**src/rtl/uvma_clk_gen.sv**
```systemverilog
// Programmable glitch-free clock generator for the clock agent interface.
// The generated clock is produced by counting reference-clock cycles; it is controlled over a valid/ready command port.
module uvma_clk_gen #(
    parameter int HP_WIDTH            = 16,
    parameter int CNT_WIDTH           = 32,
    parameter int DEFAULT_HALF_PERIOD = 4
) (
    input  logic                 clk,
    input  logic                 reset_n,
    input  logic                 cmd_valid,
    output logic                 cmd_ready,
    input  logic [1:0]           cmd_op,
    input  logic [HP_WIDTH-1:0]  cmd_half_period,
    output logic                 gen_clk,
    output logic                 gen_clk_running,
    output logic [CNT_WIDTH-1:0] rise_count,
    output logic                 cfg_error
);

    typedef enum logic [1:0] {
        ST_IDLE      = 2'd0,
        ST_RUN       = 2'd1,
        ST_STOP_PEND = 2'd2
    } state_t;

    localparam logic [1:0] OP_START      = 2'd0;
    localparam logic [1:0] OP_STOP       = 2'd1;
    localparam logic [1:0] OP_SET_PERIOD = 2'd2;
    localparam logic [1:0] OP_RSVD       = 2'd3;

    localparam logic [HP_WIDTH-1:0]  HP_RESET = HP_WIDTH'(DEFAULT_HALF_PERIOD);
    localparam logic [HP_WIDTH-1:0]  HP_ONE   = HP_WIDTH'(1);
    localparam logic [CNT_WIDTH-1:0] CNT_ONE  = CNT_WIDTH'(1);

    state_t               state, state_nxt;
    logic                 gen_clk_nxt;
    logic [HP_WIDTH-1:0]  phase_cnt, phase_cnt_nxt;
    logic [HP_WIDTH-1:0]  hp_active, hp_active_nxt;
    logic [HP_WIDTH-1:0]  hp_pending, hp_pending_nxt;
    logic [CNT_WIDTH-1:0] rise_count_nxt;
    logic                 cfg_error_nxt;
    logic                 accept, cmd_bad, cmd_ok, phase_end;

    assign cmd_ready       = (state != ST_STOP_PEND);
    assign gen_clk_running = (state == ST_RUN);

    assign accept    = cmd_valid && cmd_ready;
    assign cmd_bad   = accept && ((cmd_op == OP_RSVD) ||
                                  ((cmd_op == OP_SET_PERIOD) && (cmd_half_period == '0)));
    assign cmd_ok    = accept && !cmd_bad;
    assign phase_end = (phase_cnt == (hp_active - HP_ONE));

    // NOTE: every variable gets a default before the case so no path leaves it unassigned (no latches).
    always_comb begin
        state_nxt      = state;
        gen_clk_nxt    = gen_clk;
        phase_cnt_nxt  = phase_cnt;
        hp_active_nxt  = hp_active;
        hp_pending_nxt = hp_pending;
        rise_count_nxt = rise_count;
        cfg_error_nxt  = cmd_bad;

        unique case (state)
            ST_IDLE: begin
                gen_clk_nxt   = 1'b0;
                phase_cnt_nxt = '0;
                if (cmd_ok && (cmd_op == OP_START)) begin
                    state_nxt      = ST_RUN;
                    gen_clk_nxt    = 1'b1;
                    rise_count_nxt = rise_count + CNT_ONE;
                    hp_active_nxt  = hp_pending;
                end else if (cmd_ok && (cmd_op == OP_SET_PERIOD)) begin
                    hp_active_nxt  = cmd_half_period;
                    hp_pending_nxt = cmd_half_period;
                end
            end

            ST_RUN: begin
                if (phase_end) begin
                    gen_clk_nxt   = !gen_clk;
                    phase_cnt_nxt = '0;
                    // A new half-period is adopted only at a rising edge.
                    if (!gen_clk) begin
                        rise_count_nxt = rise_count + CNT_ONE;
                        hp_active_nxt  = hp_pending;
                    end
                end else begin
                    phase_cnt_nxt = phase_cnt + HP_ONE;
                end

                if (cmd_ok && (cmd_op == OP_SET_PERIOD)) begin
                    hp_pending_nxt = cmd_half_period;
                end

                if (cmd_ok && (cmd_op == OP_STOP)) begin
                    if (gen_clk && !phase_end) begin
                        state_nxt = ST_STOP_PEND;
                    end else begin
                        // Low phase is truncated, or the high phase ends on this very edge; no rise follows.
                        state_nxt      = ST_IDLE;
                        gen_clk_nxt    = 1'b0;
                        phase_cnt_nxt  = '0;
                        rise_count_nxt = rise_count;
                        hp_active_nxt  = hp_active;
                    end
                end
            end

            ST_STOP_PEND: begin
                if (phase_end) begin
                    state_nxt     = ST_IDLE;
                    gen_clk_nxt   = 1'b0;
                    phase_cnt_nxt = '0;
                end else begin
                    phase_cnt_nxt = phase_cnt + HP_ONE;
                end
            end

            default: begin
                state_nxt     = ST_IDLE;
                gen_clk_nxt   = 1'b0;
                phase_cnt_nxt = '0;
            end
        endcase
    end

    // NOTE: sequential state uses non-blocking assignments only; the async reset drops gen_clk without a clk edge.
    always_ff @(posedge clk or negedge reset_n) begin
        if (!reset_n) begin
            state      <= ST_IDLE;
            gen_clk    <= 1'b0;
            phase_cnt  <= '0;
            hp_active  <= HP_RESET;
            hp_pending <= HP_RESET;
            rise_count <= '0;
            cfg_error  <= 1'b0;
        end else begin
            state      <= state_nxt;
            gen_clk    <= gen_clk_nxt;
            phase_cnt  <= phase_cnt_nxt;
            hp_active  <= hp_active_nxt;
            hp_pending <= hp_pending_nxt;
            rise_count <= rise_count_nxt;
            cfg_error  <= cfg_error_nxt;
        end
    end

endmodule
```
**config.mk**
```make
export PLATFORM = ihp-sg13g2
export DESIGN_NAME = uvma_clk_gen
export DESIGN_NICKNAME = d
export VERILOG_FILES = /design/src/rtl/uvma_clk_gen.sv
export SDC_FILE = /design/constraint.sdc
export NUM_CORES = 1
export LEC_CHECK = 0
export CAP_MARGIN = 20
export CORE_ASPECT_RATIO = 0.8
export CORE_MARGIN = 25
export CORE_UTILIZATION = 49
export DETAILED_ROUTE_END_ITERATION = 16
export DONT_BUFFER_PORTS = 1
export PLACE_DENSITY = 0.68
export REMOVE_ABC_BUFFERS = 1
export SYNTH_ARGS = -nofsm -noshare
export SYNTH_HDL_FRONTEND = slang
export SYNTH_SLANG_ARGS = --single-unit
```
**constraint.sdc**
```tcl
create_clock -name clk -period 2.3 [get_ports clk]
set_clock_uncertainty 0.15 [all_clocks]
set_input_delay 0.23 -clock clk [delete_from_list [all_inputs] [get_ports clk]]
set_output_delay 0.23 -clock clk [all_outputs]
set_load 0.02 [all_outputs]
```
======== Yosys cells after proc, flatten, opt, wreduce, memory -nomap -nowiden ========
Index checks and enable logic that the tools add are counted.
storage, ports and cells
  flip-flop bits (word level) ............. 84
  logic and storage cells ................. 74
  input bits .............................. 21
operators by class
  reduce and logical (&&, ||, !) cells .... 20
  add/sub/neg operators ................... 3
  eq/ne operators ......................... 13
  muxes and demuxes ....................... 31
operators with widths
  kind                     count
  $mux W16                 11
  $mux W32                 5
  $pmux W16 S2             3
  $pmux W32 S2             1
  $add A32 B1 Y32 const B  1
  $add A16 B1 Y16 const B  1
  $eq A16 B16 Y1           1
  $logic_not A16 Y1        1
  $sub A16 B1 Y16 const B  1
  $reduce_and A3 Y1        3
  $logic_and A1 B1 Y1      8
  $mux W2                  4
  $ne A2 B2 Y1 const B     4
  $eq A2 B2 Y1 const B     3
  $pmux W2 S3              1
  $mux W1                  5
  $eq A2 B1 Y1 const B     2
  $logic_not A2 Y1         2
  $logic_not A1 Y1         3
  $ne A3 B2 Y1 const B     1
  $ne A3 B3 Y1 const B     1
  $pmux W1 S3              1
  $ne A2 B1 Y1 const B     1
  $reduce_and A2 Y1        1
  other kinds (2)          2

======== Depth between registers and ports, before layout ========
Gate-level depths: netlist (run 1).
  depth in word-level cells ............... 10
  depth in mapped cells ................... 13
  depth with buffers taken out ............ 8

======== Worst setup path before layout (run 1) ========
No wires, ideal clock.
  path type ............................... flip-flop to flip-flop
  start ................................... register hp_active[0]
  end ..................................... register hp_active[8]
  stages on the path, launching flop included .. 14
  period minus slack after synthesis ...... 1.944 ns
  arrival time ............................ 1.672 ns
  buffers on the path ..................... 5
  setup slack ............................. 0.356 ns
  library setup time ...................... 0.122 ns
  data required time ...................... 2.028 ns
  path through ............................ dfrbpq_1 > buf_4 > or2_1 > buf_4 > nor4_1 > mux2_1 > nor2_1 > nand4_1 > o21ai_1 > buf_2 > or2_1 > buf_8 > buf_16 > mux2_1
on the way
  longest elaborated chain between the ends .. 6
  elaborated cells on any way between the ends .. 10
RTL lines
  what                                                      RTL line  text
  from (decl)                                               38        logic [HP_WIDTH-1:0] hp_active, hp_active_nxt;
  from (signal assigned)                                    141       hp_active <= hp_active_nxt;
  $sub A16 B1 Y16 (*)                                       51        assign phase_end = (phase_cnt == (hp_active - HP_ONE));
  $eq A16 B16 Y1 (*)                                        51
  $mux W16 / $logic_not A1 Y1 (equally long branches)       79, 96
  $mux W16 / $logic_and A1 B1 Y1 (equally long branches)    96        if (gen_clk && !phase_end) begin
  $mux W16 / $ne A3 B2 Y1 (equally long branches)           n/a
  $pmux W16 S2 / $reduce_and A3 Y1 (equally long branches)  n/a
Every way passes the cells marked *; elsewhere a longest branch is shown, timed or not. The select of a mux whose other input is x is not followed.
A chain may end at the register's enable or synchronous reset.

======== Worst setup path in the final report (run 1) ========
  start ................................... register hp_active[6]
  end ..................................... register rise_count[3]
on the way
  longest elaborated chain between the ends .. 6
  elaborated cells on any way between the ends .. 10
RTL lines
  what                                                      RTL line  text
  $sub A16 B1 Y16 (*)                                       51
  $eq A16 B16 Y1 (*)                                        51
  $mux W32 / $logic_not A1 Y1 (equally long branches)       79, 96
  $mux W32 / $logic_and A1 B1 Y1 (equally long branches)    96
  $mux W32 / $ne A3 B2 Y1 (equally long branches)           n/a
  $pmux W32 S2 / $reduce_and A3 Y1 (equally long branches)  n/a
  to (signal assigned)                                      143       rise_count <= rise_count_nxt;
  to (decl)                                                 16        output logic [CNT_WIDTH-1:0] rise_count,
Marked as above.

==> reports/metrics.cfg, run 1 <==
[placed_design]
place_congestion = 0.496
dp_hpwl_um = 9380
place_area_um2 = 7770
io_buffers = 0
dp.cells = 404
pre_cts_ws_ns = 0.0150

[drt]
dr.pass1.iters = 4
ant_nets = 0
viasPerCell = 6.57
num_vias = 2984
routed-wl-metal4_um = 123
highest_layer = Metal5
metal2_length_um = 7040
drt_iter0_drc = 107
metal3_length_um = 6100
drt_wl_total_um = 13300
detail_route.wl_per_cell_um = 29.2
drc = 0

[floorplan]
core.rowCount = 29
die_x_um = 192
ioPinCount = 57
core_area_um2 = 15500
die_y_um = 163
nWellTaps = 0
initial_core_util = 0.510
design.die.area_um2 = 31400

[synth]
syn_inst = 408
ys_ff_latch = 84
synthFlopType = dfrbpq_1
yosys-top-cells-count = dfrbpq_1, mux2_1, xnor2_1
synth.largest_area_cell = dfrbpq_1
synth_top_area_frac = 0.522
ys_warn_count = 1
syn_area_per_cell_um2 = 19.3
ys_seq_area_frac = 0.522
syn_area_um2 = 7890
yosysMostFrequentCell = dfrbpq_1
synth.area.top_cells = dfrbpq_1, mux2_1, xnor2_1, xor2_1, nor2_1
synth.distinct_cells = 32

[run_status]
failed_checks = max-fanout violations
outcome = finished with violations

[global_route]
grt_first_pass_wirelength_um = 20700
grt_max_degree = 85
antenna_found_initial = 0
grt_pass1_vias = 3180
overflow = 0
grt_use_total = 0.0572

[cts]
clock_path_buffers = 2
tritoncts = built
cts.clk_slew.worst_paths_ns = 0.03
cts_setup_buffers = 0
cts_htree_levels = 4
clock-sinks = 84
clock_latency_ns = 0.29
cts_root_buf = buf_8
numCtsBuffers = 17

[critical_path]
critical_path_class = flop to flop
slowest_stage = or4_1
critPathCaptureType = flop
max_stage_delay_ns = 0.25
crit_arrival_ns = 2.15
cp_data_required_time_ns = 2.32
startpoint_type = flop
critical_path.max_fanout = 8
crit_chain = or4_1 -> nor3_2 -> nand3_1 -> a221oi_1 -> nand4_1 -> o21ai_1 -> buf_2 -> buf_2 -> nand4_1 -> xnor2_1

[pwr]
powerDensity_nw_per_um2 = 529
leakagePower_nw = 472
peakVddDrop_v = 0.00460

[hold_path]
hold_class = primary input to flop

[finish]
final_core_util = 0.581
fill_cells = 770
nNetsFinal = 465
final_cells = 454
area_delta_synth_final_pct = 13.9
diodes = 0
final_area_um2 = 8980
drive_above_1_share = 0.0617

[sta]
setup_viol_count_final = 0
fmax_ghz = 0.469
setup_ws_ns = 0.166
hold_viol = 0
slew_headroom = 0.675
drv_fanout = 3
final.period_utilization = 0.928
worst_pin_slew_ns = 0.816
slew_viol_final = 0
min_period_ns = 2.13

[job]
drv_cap = 0

cell usage in the layout, fill, tap and decap left out, types with 2 or more instances in the layout:
| cell type | instances |
|---|---|
| xor2_1 | 17 |
| nand3b_1 | 4 |
| mux2_1 | 52 |
| dlygate4sd3_1 | 20 |
| nor2b_1 | 7 |
| and3_1 | 2 |
| inv_1 | 24 |
| nand4_1 | 11 |
| a221oi_1 | 3 |
| o21ai_1 | 7 |
| and2_1 | 8 |
| or2_1 | 4 |
| nor4_2 | 2 |
| nor2_1 | 30 |
| xnor2_1 | 38 |
| dfrbpq_1 | 84 |
| a21oi_1 | 10 |
| or3_1 | 2 |
| nor4_1 | 9 |
| nand2b_1 | 16 |
| buf_1 | 9 |
| buf_16 | 17 |
| nor3_1 | 11 |
| nand2_1 | 25 |
| buf_2 | 6 |
| and4_1 | 6 |
| nand3_1 | 23 |
| a21o_1 | 2 |
sequential cells by signal (all words and copies together), names as in the netlist:
register / count
phase_cnt: 16
hp_pending: 16
rise_count: 32
gen_clk: 1
state: 2
hp_active: 16
cfg_error: 1
timing repair:
| item | in CTS | in global routing |
|---|---|---|
| hold buffers | 19 | 2 |
| gates resized for setup | 1 | 5 |
| endpoints found under the hold margin | 104 | 56 |
| setup endpoints to repair | 1 | 24 |
stage by stage:
stage                     hold WS, ns  total power [mW]  setup TNS (ns)
after floorplan                 0.113              3.01           -4.84
after global placement          0.126              3.16               0
after detailed placement        0.128              3.18               0
after CTS                     -0.0821              4.74               0
after global routing          0.00339              4.93        -0.00821
final                          0.0114              4.75               0
layout make-up:
type | count | area (µm²) | area share
flip-flops and latches | 84 | 4120 | 0.458
multi-input cells | 293 | 3500 | 0.389
clock buffers | 17 | 749 | 0.0834
repair buffers | 36 | 492 | 0.0547
clock inverters | 12 | 65.3 | 0.00727
inverters | 12 | 65.3 | 0.00727
kinds of logic after synthesis:
kind of cell / count (synthesis) / synth area share
mux: 52 / 0.120
simple gates: 163 / 0.191
compound gates: 23 / 0.0297
flops: 84 / 0.522
xor+xnor: 55 / 0.101
buf+inv: 31 / 0.0370
path summary, 6_finish.rpt:
path | start | endpoint | slack [ns] | cells past startpoint
min | cmd_half_period[3] | hp_active[3] | 0.01 | 2
min in group asynchronous | reset_n | hp_pending[11] | 0.02 | 1
max reg2reg | hp_active[6] | rise_count[3] | 0.17 | 10
max in group asynchronous | reset_n | rise_count[13] | 0.97 | 1
min reg2reg | hp_pending[2] | hp_pending[2] | 0.14 | 2
max | hp_active[6] | rise_count[3] | 0.17 | 10
report_power, final:
| group | internal [mW] | switching (mW) |
|---|---|---|
| clock | 1.05 | 0.472 |
| combinational | 0.394 | 0.303 |
| sequential | 2.30 | 0.221 |
routing by layer:
layer   up-vias  GRT usage
Metal1     1551          -
Metal2     1391      0.139
Metal3       38     0.0943
Metal4        4          0
Metal5        -          0
worst max-delay path, delay by kind of cell (launching register included):
kind                      cells  cell delay (ns)
and+or+nand+nor               5             0.88
AOI/OAI and AO/OA             2             0.34
buffers and inverters         2             0.29
DFF                           1             0.23
xor gates and xnor gates      1             0.12
No activity file was read; power rests on OpenSTA's default activity.
==> run 2: changes to the inputs <==
CORE_UTILIZATION = 40   (was 49)
PLACE_DENSITY = 0.57   (was 0.68)
==> reports/metrics.cfg, run 2 (synthesis results as in run 1) <==
[run_status]
outcome = finished with violations
failed_checks = max-fanout violations

[cts]
tritoncts = built
cts_root_buf = buf_8
cts.clk_slew.worst_paths_ns = 0.03
clock_latency_ns = 0.30
cts_htree_levels = 4
clock_path_buffers = 2
clock-sinks = 84
numCtsBuffers = 17

[global_route]
overflow = 0
grt_max_degree = 66
antenna_found_initial = 0
grt_first_pass_wirelength_um = 21500
grt_pass1_vias = 3152
grt_use_total = 0.0529

[critical_path]
critical_path.max_fanout = 8
r2r.worst_path.cells = 10
critPathCaptureType = flop
critical_path_class = flop to flop
startpoint_type = flop
crit_arrival_ns = 2.11
reg2reg_to = rise_count[3]
regToRegSetupSlack_ns = 0.21
reg2reg_from = hp_active[0]
cp_data_required_time_ns = 2.32

[pwr]
finalPower_mw = 4.77
peakVddDrop_v = 0.00710
leakagePower_nw = 671
powerDensity_nw_per_um2 = 524

[drt]
drc = 0
ant_nets = 0
num_vias = 3048
drt_iter0_drc = 125
detail_route.wl_per_cell_um = 29.8
viasPerCell = 6.43
drt_wl_total_um = 14100
dr.pass1.iters = 4

[sta]
setup_viol_count_final = 0
worst_pin_slew_ns = 0.383
slew_headroom = 0.847
min_period_ns = 2.09
hold_viol = 0
tns_ns = 0
slew_viol_final = 0
drv_fanout = 1
final.period_utilization = 0.909
fmax_ghz = 0.478

[floorplan]
initial_core_util = 0.417
nWellTaps = 0
core_area_um2 = 18900
die_y_um = 176
ioPinCount = 57
core.rowCount = 32
die_x_um = 207
design.die.area_um2 = 36300

[finish]
area_delta_synth_final_pct = 15.3
final_cells = 474
final_common_cell = dfrbpq_1
mostFrequentLayoutCells = dfrbpq_1, mux2_1, xnor2_1
diodes = 0
nNetsFinal = 485
drive_above_1_share = 0.0527
largest_reg_flops = 32
regMostFlops = rise_count
final_core_util = 0.481

[placed_design]
dp.cells = 407
place_congestion = 0.479
io_buffers = 0
dp_hpwl_um = 9590

[hold_path]
hp-start = cmd_half_period[0]
hold_class = primary input to flop
whs_endpoint = hp_active[0]
hold-path-cell-count = 2

[job]
drv_cap = 0

[run 2: worst max-delay path by stage]
| stage | from | to | slack, ns |
|---|---|---|---|
| 2_1_floorplan | hp_active[1] | hp_active[2] | -0.30 |
| 6_report | hp_active[0] | rise_count[3] | 0.21 |
| 3_3_place_gp | hp_active[2] | rise_count[11] | 0.19 |
| 4_1_cts | reset_n | rise_count[5] | 0.06 |
| 5_1_grt | hp_active[0] | rise_count[28] | -0.008 |
| 3_5_place_dp | hp_active[2] | rise_count[9] | 0.09 |
[run 2: report_power, final]
group	total (mW)	internal (mW)	switching [mW]
Clock	1.54	1.06	0.480
Combinational	0.733	0.404	0.329
Sequential	2.50	2.30	0.197
Total	4.77	3.76	1.01
[run 2: routing by layer]
metal | routed length, µm | track usage
Metal3 | 6580 | 0.0870
Metal5 | 12 | 0
Metal4 | 149 | 0
Metal2 | 7410 | 0.129
[run 2: final cells by class]
cell class / instances / area [µm²]
clock buffer: 17 / 749
clock inverter: 12 / 65.3
fill: 1088 / 9830
inverter: 12 / 65.3
multi-input combinational: 293 / 3490
sequential: 84 / 4120
timing repair buffer: 56 / 613
[run 2: what timing repair did]
| action | CTS | global route |
|---|---|---|
| hold buffers | 21 | 1 |
| setup buffers | 0 | 2 |
| endpoints found under the setup margin | 0 | 31 |
| hold endpoints to repair | 90 | 1 |
| gates resized for setup | 0 | 4 |
[run 2: through the flow]
stage	setup slack [ns]	hold slack (ns)	cell area [µm²]
floorplan	-0.303	0.113	7660
global placement	0.189	0.125	7790
detailed placement	0.0906	0.128	7790
CTS	0.0617	0.000521	8950
global route	-0.00779	0.00714	9100
finish	0.210	0.0149	9100
[run 2: critical path, stage by stage (launching register included)]
cell and delay [ns]:
dfrbpq_1 0.22, or2_2 0.20, nor4_1 0.22, mux2_1 0.21, nor2_1 0.09, nand4_1 0.17, o21ai_1 0.15, buf_2 0.15
buf_1 0.14, nand4_1 0.15, xnor2_1 0.12
==> run 3: changes to the inputs <==
CORE_MARGIN = 35   (was 25)
==> reports/metrics.cfg, run 3 (synthesis results as in run 1) <==
[drt]
drt_wl_total_um = 14700
ant_nets = 0
detail_route.wl_per_cell_um = 31.2
num_vias = 3033
drc = 0
dr.pass1.iters = 4
viasPerCell = 6.44
drt_iter0_drc = 107

[finish]
final_core_util = 0.479
drive_above_1_share = 0.0510
mostFrequentLayoutCells = dfrbpq_1, mux2_1, xnor2_1
regMostFlops = rise_count
diodes = 0
largest_reg_flops = 32
final_cells = 471
nNetsFinal = 482
area_delta_synth_final_pct = 14.9
final_common_cell = dfrbpq_1

[sta]
drv_fanout = 1
setup_viol_count_final = 0
slew_viol_final = 0
setup_ws_ns = 0.134
final.period_utilization = 0.942
hold_viol = 0
min_period_ns = 2.17
fmax_ghz = 0.462
slew_headroom = 0.852
rsz0062_at_grt = false
worst_pin_slew_ns = 0.372

[global_route]
overflow = 0
antenna_found_initial = 0
grt_use_total = 0.0430
grt_max_degree = 61
grt_pass1_vias = 3188
grt_first_pass_wirelength_um = 21800

[floorplan]
nWellTaps = 0
core.rowCount = 32
ioPinCount = 57
die_y_um = 196
core_area_um2 = 18900
design.die.area_um2 = 44400
initial_core_util = 0.417
die_x_um = 227

[run_status]
failed_checks = max-fanout violations
outcome = finished with violations

[job]
drv_cap = 0

[critical_path]
critical_path.max_fanout = 8
regToRegSetupSlack_ns = 0.13
max_stage_delay_ns = 0.24
crit_chain = nand2b_2 -> nor4_1 -> nand3_1 -> a221oi_1 -> nand4_1 -> o21ai_1 -> or2_1 -> buf_1 -> mux2_1
critical_path_class = flop to flop
crit_arrival_ns = 2.19
cp_data_required_time_ns = 2.32
startpoint_type = flop
slowest_stage = dfrbpq_1
critPathCaptureType = flop

[placed_design]
io_buffers = 0
dp_hpwl_um = 10300
place_congestion = 0.497
pre_cts_ws_ns = 0.115
dp.cells = 405

[cts]
numCtsBuffers = 17
clock_path_buffers = 2
tritoncts = built
clock-sinks = 84
clock_latency_ns = 0.30
cts.clk_slew.worst_paths_ns = 0.03
cts_root_buf = buf_8
cts_htree_levels = 4

[pwr]
leakagePower_nw = 679
peakVddDrop_v = 0.00458
powerDensity_nw_per_um2 = 526

[hold_path]
hold_class = primary input to flop

==> run 3: cell count changes in the layout (fill, tap and decap cells not counted) <==
cell	before	now
buf_1	30	28
dlygate4sd3_1	22	21
or2_1	3	4
or2_2	1	0
==> run 3: worst paths after layout <==
| kind | startpoint | end | depth (start not counted) |
|---|---|---|---|
| setup / recovery | hp_active[1] | hp_active[1] | 9 |
| hold / removal | cmd_half_period[7] | hp_active[7] | 2 |
| setup reg to reg | hp_active[1] | hp_active[1] | 9 |
| hold reg to reg | hp_pending[2] | hp_pending[2] | 2 |
| max in group asynchronous | reset_n | hp_pending[4] | 4 |
| min in group asynchronous | reset_n | phase_cnt[12] | 1 |
==> run 3: per-stage QoR <==
| stage | power, mW | hold WS [ns] | instance area (µm²) | setup TNS (ns) |
|---|---|---|---|---|
| after floorplan | 3.01 | 0.113 | 7660 | -4.84 |
| after global placement | 3.18 | 0.125 | 7780 | 0 |
| after detailed placement | 3.19 | 0.134 | 7780 | 0 |
| after CTS | 4.80 | 0.00341 | 8940 | 0 |
| after global routing | 4.95 | 0.0112 | 9060 | 0 |
| final | 4.77 | 0.0162 | 9060 | 0 |
==> run 3: layer usage <==
metal | share of wire | wire length, µm | track usage
Metal5 | 0.00020 | 3 | 0
Metal4 | 0.014 | 212 | 0
Metal3 | 0.46 | 6800 | 0.0730
Metal2 | 0.52 | 7700 | 0.102
==> run 3: critical path, delay by kind of cell (launching register included) <==
kind,cells,cell delay (ns)
AND/OR/NAND/NOR,5,0.85
buffers and inverters,1,0.22
multiplexers,1,0.22
flip-flops,1,0.24
AO/OA/AOI/OAI,2,0.38
==> run 3: timing repair <==
action                     CTS  global route
setup endpoints to repair    0            33
setup buffers                0             2
gates resized for setup      0             4
hold buffers                21             0
hold endpoints to repair    91             0
==> run 3: final cells by class <==
type,instances,area [µm²]
fillers,1060,9860
flip-flops and latches,84,4120
multi-input cells,293,3490
clock buffers,17,749
repair buffers,53,582
clock inverters,12,65.3
inverters,12,65.3
==> run 3: report_power, final <==
| part | internal [mW] | switching [mW] |
|---|---|---|
| clock network | 1.06 | 0.483 |
| registers | 2.30 | 0.215 |
| logic | 0.398 | 0.314 |
